===== config.mk =====
export PLATFORM = ihp-sg13g2
export DESIGN_NAME = xmul_seq_driver_flat
export DESIGN_NICKNAME = d
export VERILOG_FILES = /design/src/rtl/xmul_seq_driver_if.sv /design/src/rtl/xmul_seq_driver.sv /design/src/flat_wrapper.sv
export SDC_FILE = /design/constraint.sdc
export NUM_CORES = 1
export LEC_CHECK = 0
export BUFFER_PORTS_ARGS = -buffer_cell sg13g2_buf_2
export CORE_MARGIN = 20
export CORE_UTILIZATION = 35
export DETAILED_ROUTE_END_ITERATION = 16
export SLEW_MARGIN = 20
export SYNTH_ARGS = -nofsm -noshare
export SYNTH_HDL_FRONTEND = slang
export SYNTH_SLANG_ARGS = --single-unit

===== constraint.sdc =====
create_clock -name clk -period 2.3 [get_ports clk]
set_input_delay 0.23 -clock clk [delete_from_list [all_inputs] [get_ports clk]]
set_output_delay 0.23 -clock clk [all_outputs]
set_load 0.02 [all_outputs]

===== src/rtl/xmul_seq_driver_if.sv =====
`default_nettype none
// ============================================================================
// Module      : xmul_seq_driver_if
// Description : Operand stream, multiplier bus and result stream of the
//               multiplier sequencer, bundled with sequencer/environment views.
// Revision    : 1.0 - initial release
// ============================================================================
interface xmul_seq_driver_if #(
    parameter int WIDTH = 8
);
    logic                 op_valid;
    logic                 op_ready;
    logic [WIDTH-1:0]     op_a;
    logic [WIDTH-1:0]     op_b;
    logic [WIDTH-1:0]     mul_in;
    logic                 mul_a_apply;
    logic                 mul_b_apply;
    logic [2*WIDTH-1:0]   mul_out;
    logic                 res_valid;
    logic                 res_ready;
    logic [2*WIDTH-1:0]   res_data;

    // Sequencer side: it masters the multiplier bus and both stream outputs.
    modport master (
        input  op_valid, op_a, op_b, mul_out, res_ready,
        output op_ready, mul_in, mul_a_apply, mul_b_apply, res_valid, res_data
    );

    modport slave (
        output op_valid, op_a, op_b, mul_out, res_ready,
        input  op_ready, mul_in, mul_a_apply, mul_b_apply, res_valid, res_data
    );
endinterface
`default_nettype wire


===== src/rtl/xmul_seq_driver.sv =====
`default_nettype none
// ============================================================================
// Module      : xmul_seq_driver
// Description : Replays operand pairs onto a pulse-latched multiplier bus as
//               registered strobes, waits SETTLE_CYCLES (1..15), returns product.
// Revision    : 1.0 - initial release
// ============================================================================
module xmul_seq_driver #(
    parameter int WIDTH         = 8,
    parameter int SETTLE_CYCLES = 2
) (
    input  wire logic            clk,
    input  wire logic            rst_n,
    xmul_seq_driver_if.master    bus,
    output logic                 busy
);

    typedef enum logic [2:0] {
        S_IDLE     = 3'd0,
        S_LOAD_A   = 3'd1,
        S_STROBE_A = 3'd2,
        S_LOAD_B   = 3'd3,
        S_STROBE_B = 3'd4,
        S_SETTLE   = 3'd5,
        S_DONE     = 3'd6
    } state_t;

    localparam logic [3:0] c_settle_last = 4'(SETTLE_CYCLES - 1);

    state_t                r_state;
    logic [WIDTH-1:0]      r_op_b;
    logic [WIDTH-1:0]      r_mul_in;
    logic                  r_a_apply;
    logic                  r_b_apply;
    logic                  r_res_valid;
    logic [2*WIDTH-1:0]    r_res_data;
    logic [3:0]            r_settle_cnt;

    // Each output register is loaded on the edge entering the state in which
    // it must be valid, so strobes come straight from flops and never glitch.
    always_ff @(posedge clk or negedge rst_n) begin
        if (!rst_n) begin
            r_state      <= S_IDLE;
            r_op_b       <= '0;
            r_mul_in     <= '0;
            r_a_apply    <= 1'b0;
            r_b_apply    <= 1'b0;
            r_res_valid  <= 1'b0;
            r_res_data   <= '0;
            r_settle_cnt <= '0;
        end else begin
            case (r_state)
                S_IDLE: begin
                    if (bus.op_valid) begin
                        r_mul_in <= bus.op_a;
                        r_op_b   <= bus.op_b;
                        r_state  <= S_LOAD_A;
                    end
                end
                S_LOAD_A: begin
                    r_a_apply <= 1'b1;
                    r_state   <= S_STROBE_A;
                end
                S_STROBE_A: begin
                    r_a_apply <= 1'b0;
                    r_mul_in  <= r_op_b;
                    r_state   <= S_LOAD_B;
                end
                S_LOAD_B: begin
                    r_b_apply <= 1'b1;
                    r_state   <= S_STROBE_B;
                end
                S_STROBE_B: begin
                    r_b_apply    <= 1'b0;
                    r_settle_cnt <= '0;
                    r_state      <= S_SETTLE;
                end
                S_SETTLE: begin
                    r_settle_cnt <= r_settle_cnt + 4'd1;
                    if (r_settle_cnt == c_settle_last) begin
                        r_res_data  <= bus.mul_out;
                        r_res_valid <= 1'b1;
                        r_state     <= S_DONE;
                    end
                end
                S_DONE: begin
                    if (bus.res_ready) begin
                        r_res_valid <= 1'b0;
                        r_state     <= S_IDLE;
                    end
                end
                default: begin
                    r_a_apply   <= 1'b0;
                    r_b_apply   <= 1'b0;
                    r_res_valid <= 1'b0;
                    r_state     <= S_IDLE;
                end
            endcase
        end
    end

    assign bus.op_ready    = (r_state == S_IDLE);
    assign busy            = (r_state != S_IDLE);
    assign bus.mul_in      = r_mul_in;
    assign bus.mul_a_apply = r_a_apply;
    assign bus.mul_b_apply = r_b_apply;
    assign bus.res_valid   = r_res_valid;
    assign bus.res_data    = r_res_data;

endmodule
`default_nettype wire

===== src/flat_wrapper.sv =====
// flat-port wrapper written by rule: the top's interface ports become plain ports
module xmul_seq_driver_flat 
#(
    parameter int WIDTH         = 8,
    parameter int SETTLE_CYCLES = 2
)
  (clk, rst_n, busy, bus_op_valid, bus_op_a, bus_op_b, bus_mul_out, bus_res_ready, bus_op_ready, bus_mul_in, bus_mul_a_apply, bus_mul_b_apply, bus_res_valid, bus_res_data);
  xmul_seq_driver_if #(.WIDTH(WIDTH)) bus_i ();
  input  wire logic clk;
  input  wire logic rst_n;
  output logic busy;
  input wire logic [$bits(bus_i.op_valid)-1:0] bus_op_valid;
  input wire logic [$bits(bus_i.op_a)-1:0] bus_op_a;
  input wire logic [$bits(bus_i.op_b)-1:0] bus_op_b;
  input wire logic [$bits(bus_i.mul_out)-1:0] bus_mul_out;
  input wire logic [$bits(bus_i.res_ready)-1:0] bus_res_ready;
  output wire logic [$bits(bus_i.op_ready)-1:0] bus_op_ready;
  output wire logic [$bits(bus_i.mul_in)-1:0] bus_mul_in;
  output wire logic [$bits(bus_i.mul_a_apply)-1:0] bus_mul_a_apply;
  output wire logic [$bits(bus_i.mul_b_apply)-1:0] bus_mul_b_apply;
  output wire logic [$bits(bus_i.res_valid)-1:0] bus_res_valid;
  output wire logic [$bits(bus_i.res_data)-1:0] bus_res_data;
  assign bus_i.op_valid = bus_op_valid;
  assign bus_i.op_a = bus_op_a;
  assign bus_i.op_b = bus_op_b;
  assign bus_i.mul_out = bus_mul_out;
  assign bus_i.res_ready = bus_res_ready;
  assign bus_op_ready = bus_i.op_ready;
  assign bus_mul_in = bus_i.mul_in;
  assign bus_mul_a_apply = bus_i.mul_a_apply;
  assign bus_mul_b_apply = bus_i.mul_b_apply;
  assign bus_res_valid = bus_i.res_valid;
  assign bus_res_data = bus_i.res_data;
  xmul_seq_driver #(.WIDTH(WIDTH), .SETTLE_CYCLES(SETTLE_CYCLES)) u_core (.clk(clk), .rst_n(rst_n), .bus(bus_i), .busy(busy));
endmodule

# Word level (Yosys, flattened, before mapping)
# Cells that the tools add are included.
# word_totals
reg_bits	42
inputBits	36
output_inout_bits	29
# op_classes
addsub	1
n_eq_ne	10
n_mux	12
bitwise_logic	1
n_reduce_logical	12
# op_table
operator	n
$pmux 3 s7	1
$pmux 8 s2	1
$reduce_or 5->1	3
$eq 3x3->1 const B	3
$mux 3	3
$mux 8	1
$pmux 4 s2	1
$eq 3x2->1 const B	2
$reduce_and 2->1	3
$reduce_and 3->1	2
$add 4x1->4 const B	1
$eq 4x1->1 const B	1
$ne 2x2->1 const B	2
$pmux 1 s2	2
$reduce_bool 2->1	2
$eq 3x1->1 const B	1
$logic_not 3->1	1
$pmux 1 s3	1
$reduce_bool 3->1	1
$mux 1	2
$ne 2x1->1 const B	1
$not 1->1	1

# Longest topological paths before layout
# Gate-level depths: netlist of the first run.
# depth
ltp_word	4
mapped_depth	5

# Worst setup path after synthesis of the first run
# OpenSTA, ideal clock, no wires.
# synth_timing
path_kind	register -> register
from	register u_core.r_settle_cnt[2]
to	register u_core.r_res_data[0], in the netlist u_core.bus.res_data[0]
t_arrival_ns	1.026
required_ns	2.178
slack_ns	1.152
stages_incl_launch_ff	5
synth_period_minus_slack_ns	1.148
cell_sequence	dfrbpq_1 -> or2_1 -> nor4_2 -> buf_8 -> mux2_1
# synth_via
elab_chain_len	2
# synth_rtl
item	line	source
start, declared	xmul_seq_driver.sv:37	logic [3:0] r_settle_cnt;
start signal, assigned	xmul_seq_driver.sv:79	r_settle_cnt <= r_settle_cnt + 4'd1;
$eq 4x1->1	xmul_seq_driver.sv:80	if (r_settle_cnt == c_settle_last) begin
$reduce_and 2->1 (no line)	n/a	
end signal, assigned	xmul_seq_driver.sv:81	r_res_data <= bus.mul_out;
end, declared	xmul_seq_driver.sv:36	logic [2*WIDTH-1:0] r_res_data;
# No other way between the ends.
# A chain may end at the register's enable or synchronous reset.

# Worst setup path after layout of the first run
# layout_timing
from	register u_core.r_settle_cnt[1]
to	register u_core.r_res_data[15], in the netlist u_core.bus.res_data[15]
# Same word-level chain as after synthesis.

==> impl_metrics.tcl, run 1 <==
set metrics [dict create \
    min_period_ns 1.31 \
    gp_congestion 0.512 \
    cap_viol_max_count 0 \
    root_buffer "buf_4" \
    io_pins 65 \
    drt-total-wl_mm 7.01 \
    cts_sinks 42 \
    muxShareOfSynthArea 0.128 \
    tritoncts "done" \
    synth_top_area_share 0.587 \
    final_util 0.453 \
    grt-ovfl-total 0 \
    r2r_cells 4 \
    cts_buffers 9 \
    finalHoldViolCount 0 \
    grt_max_degree 9 \
    finalSetupViolations 0 \
    ir_drop_mv 4.11 \
    fin_skew_ns 0.00571 \
    ys_seq_area_frac 0.587 \
    synth-seq-cells 42 \
    synth_compound_area_frac 0.0989 \
    antenna_found_initial 0 \
    fin_nets 292 \
    required_ns 2.41 \
    synth_xor_area_frac 0 \
    drt_iter0_drc 89 \
    leakagePower_uw 0.344 \
    rows 25 \
    synthesis.area_mm2 0.00350 \
    syn_to_final_growth_pct 22.1 \
    period_share 0.570 \
    post_cts.repair.setup_buffers 0 \
    grt_pass1_wl_mm 10.7 \
    cts.clk_slew.worst_paths_ns 0.05 \
    fin_ws_ns 0.988 \
    worstMarginPinSlew_ns 0.460 \
    postSynthAreaPerCell_um2 20.0 \
    critPathArrivalTime_ns 1.42 \
    viasPerCell 5.56 \
    n_fill_cell 574 \
    cts_resized 0 \
    crit_path_max_fanout 8 \
    io_buffers 64 \
    place_worst_setup_slack_ns 0.964 \
    grt_use_total 0.0502 \
    synth_comb_area_leader "simple AND/OR/NAND/NOR gates" \
    rsz0062_at_grt "false" \
    synth.area.top_cells "dfrbpq_1 59%, mux2_1 8.8%, mux2_2 4.0%" \
    hold-path-cell-count 2 \
    max_clock_freq_ghz 0.762 \
    fanout_violations 0 \
    yosys.area_share.simple 0.142 \
    first_pass_iters 4 \
    synthDistinctLibCells 23 \
    initial_core_util 0.371 \
    syn_inst 175 \
    ant_nets 0 \
    yosysWarnings 1 \
    dieArea_mm2 0.0196 \
    drc 0 \
    cts_max_path_buffers 2 \
    hold_class "input port to flop" \
    syn_nets 211 \
    die_w_um 140 \
    grt_pass1_vias 1625 \
    path_class "flop to flop" \
    relSlewSlack 0.817 \
    core_mm2 0.00943 \
    taps 0 \
    diodes 0 \
    yosys.area.top_type "dfrbpq_1" \
    vias 1446 \
    clock_latency_ns 0.23 \
    drive_above_1_share 0.323 \
    crit_path_start_kind "flop" \
    hpwl_mm 5.45 \
    status "completed" \
    setup_tns_ns 0 \
    die_h_um 140 \
    hold_buffers 0 \
    htree_levels 3 \
    cp-end-kind "flop" \
    power_density_mw_per_mm2 651 \
    wl_per_cell_um 27.0 \
    maxSlewViolCount 0 \
]
[where the power goes]
group	switching (uW)	internal, uW
sequential	143	1460
combinational	464	399
clock	168	152
[layout make-up]
class                      instances  area [um^2]  area share
clock buffer                       9          131      0.0305
clock inverter                     6         32.7     0.00763
inverter                          13         70.8      0.0165
multi-input combinational        111         1290       0.302
sequential                        42         2060       0.481
timing repair buffer              79          693       0.162
[layer usage]
layer,track usage,vias up,routed length [um]
Metal5,0,-,0
Metal2,0.133,636,3970
Metal1,-,804,-
Metal3,0.0752,6,3020
Metal4,0,0,14
[registers in the layout, summed over array words and instances (netlist names)]
name                    count
u_core.bus.res_valid        1
u_core.r_op_b               8
u_core.bus.mul_b_apply      1
u_core.r_state              3
u_core.bus.mul_a_apply      1
u_core.bus.res_data        16
u_core.r_settle_cnt         4
u_core.bus.mul_in           8
[cell usage after synthesis, drive strengths merged]
library cell,n
a21o,3
inv,13
nor4,2
a221oi,9
nor3,3
nor2,13
mux2,24
a21oi,1
a22oi,3
o21ai,15
nand3,4
nor2b,1
or4,1
dfrbpq,42
or2,10
buf,9
and2,3
nand2,6
nand2b,13
[stage by stage]
stage / power, uW / instances / hold slack [ns] / instance area (um^2)
3_5_place_dp: 2500 / 245 / 0.293 / 4120
3_3_place_gp: 2480 / 245 / 0.288 / 4120
5_1_grt: 2950 / 260 / 0.167 / 4280
4_1_cts: 2820 / 260 / 0.178 / 4280
2_1_floorplan: 2150 / 175 / 0.277 / 3500
6_report: 2790 / 260 / 0.191 / 4280
[layout by cell type (no fill, tap or decap)]
cell / n
buf_2: 66
dfrbpq_1: 42
inv_1: 19
mux2_1: 17
o21ai_1: 15
nor2_1: 13
buf_1: 13
nand2b_1: 12
or2_1: 10
a221oi_1: 9
buf_4: 9
mux2_2: 7
nand2_1: 6
nand3_1: 4
nor3_1: 3
and2_1: 3
a21o_1: 3
a22oi_1: 3
nand2b_2: 1
nor4_2: 1
nor4_1: 1
or4_1: 1
nor2b_1: 1
a21oi_1: 1
[final timing paths]
path                                        startpoint                 endpoint  slack [ns]
worst max-delay path            u_core.r_settle_cnt[1]  u_core.bus.res_data[15]        0.99
worst min-delay path                   bus_mul_out[10]  u_core.bus.res_data[10]        0.19
worst max register to register  u_core.r_settle_cnt[1]  u_core.bus.res_data[15]        0.99
worst min register to register        u_core.r_op_b[3]     u_core.bus.mul_in[3]        0.30
max in group asynchronous                        rst_n   u_core.bus.res_data[0]        1.43
min in group asynchronous                        rst_n     u_core.bus.mul_in[1]        0.23
[cell families (layout without fill, tap and decap cells)]
| family | Yosys count | count (layout) |
|---|---|---|
| AO/OA/AOI/OAI | 31 | 31 |
| buffers and inverters | 22 | 107 |
| flip-flops | 42 | 42 |
| multiplexers | 24 | 24 |
| AND/OR/NAND/NOR | 56 | 56 |
[worst max-delay path, cell delays in order (launching register included)]
cell and delay [ns]:
dfrbpq_1 0.21, nand2b_2 0.15, nor4_2 0.32, buf_1 0.28, mux2_2 0.23
Note: power is estimated with default switching activity, not from simulation.
==> run 2: changes to the inputs <==
==> constraint.sdc (replaced) <==
create_clock -name clk -period 1.2 [get_ports clk]
set_input_delay 0.12 -clock clk [delete_from_list [all_inputs] [get_ports clk]]
set_output_delay 0.12 -clock clk [all_outputs]
set_load 0.02 [all_outputs]
==> impl_metrics.tcl, run 2 (synthesized netlist as in run 1, its figures left out) <==
set metrics [dict create \
    reg2reg_to "u_core.bus.res_data[6]" \
    root_buffer "buf_4" \
    metal3WireLength_mm 3.17 \
    critPathArrivalTime_ns 0.98 \
    hp-start "bus_mul_out[9]" \
    power_uw 5380 \
    finalHoldViolCount 0 \
    drc 0 \
    fanout_violations 0 \
    grt_pass1_wl_mm 10.9 \
    worstMarginPinSlew_ns 0.315 \
    drt_iter0_drc 54 \
    crit_path_max_fanout 7 \
    grt_pass1_vias 1688 \
    grt.busiest_layer "Metal2" \
    path_class "flop to output pin" \
    htree_levels 3 \
    fin_nets 301 \
    first_pass_iters 4 \
    path_cells "or2_2 > buf_2 > nor2_1 > inv_1 > buf_2" \
    cts.clk_slew.worst_paths_ns 0.05 \
    hold_class "input port to flop" \
    die_h_um 140 \
    antenna_found_initial 0 \
    drt-total-wl_mm 7.12 \
    metal4_wirelength_um 121 \
    die_w_um 140 \
    diodes 0 \
    hold_buffers 0 \
    max_clock_freq_ghz 0.906 \
    setup_tns_ns 0 \
    gp_congestion 0.513 \
    tritoncts "done" \
    fin_skew_ns 0.00445 \
    initial_core_util 0.371 \
    r2r_start "u_core.r_settle_cnt[2]" \
    wl_per_cell_um 26.5 \
    power_density_mw_per_mm2 1240 \
    cp-end-kind "output pin" \
    grt-ovfl-total 0 \
    wl_metal2_mm 3.83 \
    reg2reg_slack_ns 0.12 \
    dieArea_mm2 0.0196 \
    vias 1520 \
    taps 0 \
    hold-path-cell-count 2 \
    cts_max_path_buffers 2 \
    rows 25 \
    grt_use_total 0.0513 \
    r2r_cells 4 \
    io_buffers 64 \
    crit_buf_inv 3 \
    final_cell_mix "69 x buf_2, 42 x dfrbpq_1, 19 x inv_1, 19 x buf_1, 17 x mux2_1" \
    crit_path_start_kind "flop" \
    rsz0062_at_grt "false" \
    required_ns 1.08 \
    critical_path.most_common_cell "buf_2" \
    hpwl_mm 5.63 \
    cap_viol_max_count 0 \
    clock_latency_ns 0.22 \
    setup.worst_path.end "busy" \
    core_mm2 0.00943 \
    drive_above_1_share 0.327 \
    min_period_ns 1.10 \
    ant_nets 0 \
    viasPerCell 5.65 \
    grtUsagemetal3 0.0817 \
    grtUsagemetal2 0.129 \
    ir_drop_mv 9.44 \
    crit_family "simple AND/OR/NAND/NOR gates" \
    final_common_cell "buf_2" \
    finalSetupViolations 0 \
    cts_buffers 9 \
    largest_reg_flops 16 \
    worstSetupStartpoint "u_core.r_state[2]" \
    relSlewSlack 0.874 \
    status "completed" \
    cpPeakStageDelay_ns 0.22 \
    cp.depth 5 \
    io_pins 65 \
    use_metal4 0 \
    grt_max_degree 9 \
    crit_slowest_cell "dfrbpq_1" \
    cts_sinks 42 \
    period_share 0.920 \
    maxSlewViolCount 0 \
    syn_to_final_growth_pct 24.2 \
    leakagePower_uw 0.338 \
]
run 2: worst min-delay path by stage:
stage / endpoint
final: u_core.bus.res_data[9]
after CTS: u_core.bus.res_data[14]
after global placement: u_core.bus.mul_in[6]
after global routing: u_core.bus.res_data[12]
after detailed placement: u_core.bus.mul_in[6]
after floorplan: u_core.bus.mul_a_apply
run 2: cell type report:
| cell class | count | area (um^2) |
|---|---|---|
| sequential | 42 | 2060 |
| multi-input combinational | 111 | 1300 |
| clock buffer | 9 | 131 |
| clock inverter | 6 | 32.7 |
| inverter | 13 | 70.8 |
| timing repair buffer | 88 | 764 |
| fill | 586 | 5080 |
run 2: power by group:
group | internal, uW | total, uW | switching, uW
registers | 2800 | 3060 | 264
logic | 793 | 1700 | 910
clock network | 291 | 612 | 321
total | 3880 | 5380 | 1490
run 2: timing repair:
| action | 4_1_cts | 5_1_grt |
|---|---|---|
| setup buffers | 0 | 0 |
| resized for setup | 0 | 2 |
| endpoints found under the setup margin | 0 | 2 |
run 2: metrics by stage:
step                      setup slack, ns   util  hold slack (ns)  std cells  cell area (um^2)
after global routing               0.0124  0.461           0.0622        269              4350
final                              0.0965  0.461           0.0834        269              4350
after floorplan                    0.0523      -            0.217        175              3500
after detailed placement           0.0963  0.443            0.299        254              4180
after global placement              0.137  0.443            0.293        254              4180
after CTS                          0.0363  0.461           0.0732        269              4350
run 2: worst reg2reg max path, stage by stage (launching register included):
cell and delay, ns:
dfrbpq_1 0.21, or2_1 0.14, nor4_2 0.17, buf_1 0.22, mux2_2 0.23
run 2: layer usage:
metal / up-vias / part of all wire
Metal1: 823 / -
Metal2: 677 / 0.54
Metal3: 20 / 0.45
Metal4: 0 / 0.017
Metal5: - / 0
==> run 3: changes to the inputs <==
--- a/config.mk
+++ b/config.mk
@@ -5,9 +5,11 @@
 export SDC_FILE = /design/constraint.sdc
 export NUM_CORES = 1
 export LEC_CHECK = 0
+export ABC_AREA = 1
 export BUFFER_PORTS_ARGS = -buffer_cell sg13g2_buf_2
 export CORE_MARGIN = 20
 export CORE_UTILIZATION = 35
+export CTS_CLUSTER_DIAMETER = 30
 export DETAILED_ROUTE_END_ITERATION = 16
 export SLEW_MARGIN = 20
 export SYNTH_ARGS = -nofsm -noshare
==> impl_metrics.tcl, run 3 <==
set metrics [dict create \
    status "completed" \
    drc 0 \
    power_uw 5270 \
    cap_viol_max_count 0 \
    power_density_mw_per_mm2 1260 \
    drive_above_1_share 0.301 \
    clock_latency_ns 0.22 \
    synth-seq-cells 42 \
    crit_path_start_kind "flop" \
    min_period_ns 1.03 \
    yosys.area.top_type "dfrbpq_1" \
    die_h_um 139 \
    syn_nets 232 \
    cts_buffers 9 \
    worstMarginPinSlew_ns 0.235 \
    dieArea_mm2 0.0194 \
    wl_per_cell_um 22.2 \
    cp-end-kind "flop" \
    diodes 0 \
    hold-path-cell-count 3 \
    fanout_violations 0 \
    reg2reg_slack_ns 0.17 \
    maxSlewViolCount 0 \
    synth_common_cells "42 x dfrbpq_1, 39 x nand2_1, 36 x o21ai_1, 22 x inv_1, 11 x nor2_1" \
    syn_inst 196 \
    synth.most_common_cell "dfrbpq_1" \
    root_buffer "buf_4" \
    hold_path_end "u_core.bus.res_data[14]" \
    synthesis.area_mm2 0.00344 \
    drt_iter0_drc 67 \
    drt-total-wl_mm 6.35 \
    r2r_start "u_core.r_state[1]" \
    largest_reg_flops 16 \
    crit_path_max_fanout 8 \
    taps 0 \
    r2r_cells 6 \
    grt_pass1_wl_mm 9.58 \
    vias 1490 \
    cts_max_path_buffers 2 \
    first_pass_iters 4 \
    final_area_mm2 0.00419 \
    finalSetupViolations 0 \
    worstSetupStartpoint "u_core.r_state[1]" \
    initial_core_util 0.368 \
    hp-start "bus_mul_out[14]" \
    setup_tns_ns 0 \
    rows 25 \
    hold_class "input port to flop" \
    period_share 0.857 \
    synth.area.top_cells "dfrbpq_1 60%, o21ai_1 9.5%, nand2_1 8.2%" \
    die_w_um 139 \
    synth_flop_cell "dfrbpq_1" \
    final_util 0.449 \
    max_clock_freq_ghz 0.973 \
    core_mm2 0.00934 \
    grt_pass1_vias 1554 \
    postSynthAreaPerCell_um2 17.5 \
    fin_nets 318 \
    placed_cell_area_mm2 0.00403 \
    rsz0062_at_grt "false" \
    cts.clk_slew.worst_paths_ns 0.04 \
    synth_top_area_share 0.598 \
    final_cell_mix "68 x buf_2, 42 x dfrbpq_1, 39 x nand2_1" \
    gp_congestion 0.526 \
    finalHoldViolCount 0 \
    grt_max_degree 9 \
    ir_drop_mv 8.58 \
    viasPerCell 5.21 \
    path_class "flop to flop" \
    final_common_cell "buf_2" \
    hold_buffers 0 \
    ys_seq_area_frac 0.598 \
    critPathArrivalTime_ns 1.12 \
    tritoncts "done" \
    io_pins 65 \
    fin_skew_ns 0.00360 \
    syn_to_final_growth_pct 22.0 \
    hpwl_mm 5.19 \
    relSlewSlack 0.906 \
    io_buffers 64 \
    holdWs_ns 0.0663 \
    antenna_found_initial 0 \
    grt_use_total 0.0457 \
    yosysWarnings 1 \
    leakagePower_uw 0.344 \
    cts_sinks 42 \
    htree_levels 3 \
    grt-ovfl-total 0 \
    synthDistinctLibCells 19 \
    ant_nets 0 \
    required_ns 1.29 \
    reg2reg_to "u_core.bus.res_data[3]" \
]
run 3: changes by cell type after synthesis, moves of 4 or more:
cell,before,now
mux2_2,7,0
mux2_1,17,8
buf_4,0,4
or2_1,10,0
nand2_1,6,39
o21ai_1,15,36
a221oi_1,9,0
buf_1,8,0
inv_1,13,22
run 3: routing by layer:
metal / vias up / routed length (um) / track usage
Metal1: 836 / - / -
Metal2: 637 / 3200 / 0.104
Metal3: 17 / 3080 / 0.0811
Metal4: 0 / 73 / 0
Metal5: - / 0 / 0
run 3: final cells by class:
type                       instances  area, um^2
inverter                          24         134
clock buffer                       9         131
multi-input combinational        122        1110
clock inverter                     6        32.7
fill                             570        5150
sequential                        42        2060
timing repair buffer              83         726
run 3: worst max-delay path by stage:
stage	end	cells after the start	slack, ns
global placement	u_core.bus.res_data[5]	5	0.15
detailed placement	u_core.bus.res_data[3]	5	0.09
finish	u_core.bus.res_data[3]	6	0.17
global route	u_core.bus.res_data[0]	6	0.06
CTS	u_core.bus.res_data[3]	5	0.1
floorplan	u_core.bus.mul_in[0]	7	0.26
run 3: kinds of logic after synthesis:
group	count (synthesis)	synth area share
DFF	42	0.598
buffers and inverters	32	0.0792
AOI/OAI and AO/OA	41	0.109
and+or+nand+nor	73	0.171
muxes	8	0.0422
run 3: where the power goes:
part,internal [uW],switching [uW]
logic,691,923
registers,2820,233
clock network,290,314
total,3800,1470
run 3: stage by stage:
step                      setup slack (ns)  cells
after floorplan                      0.259    196
after global placement               0.150    271
after detailed placement            0.0938    271
after CTS                           0.0951    286
after global routing                0.0553    286
final                                0.172    286
run 3: what timing repair did:
action | 4_1_cts | 5_1_grt
endpoints found under the hold margin | 0 | 0
endpoints found under the setup margin | 0 | 10
resized for setup | 0 | 1
setup buffers | 0 | 0
run 3: critical path: stages (launching register included):
cell and delay, ns:
dfrbpq_1 0.23, inv_2 0.06, nand2_2 0.08, nor2_2 0.13, nand2b_2 0.14, buf_1 0.16, o21ai_1 0.11
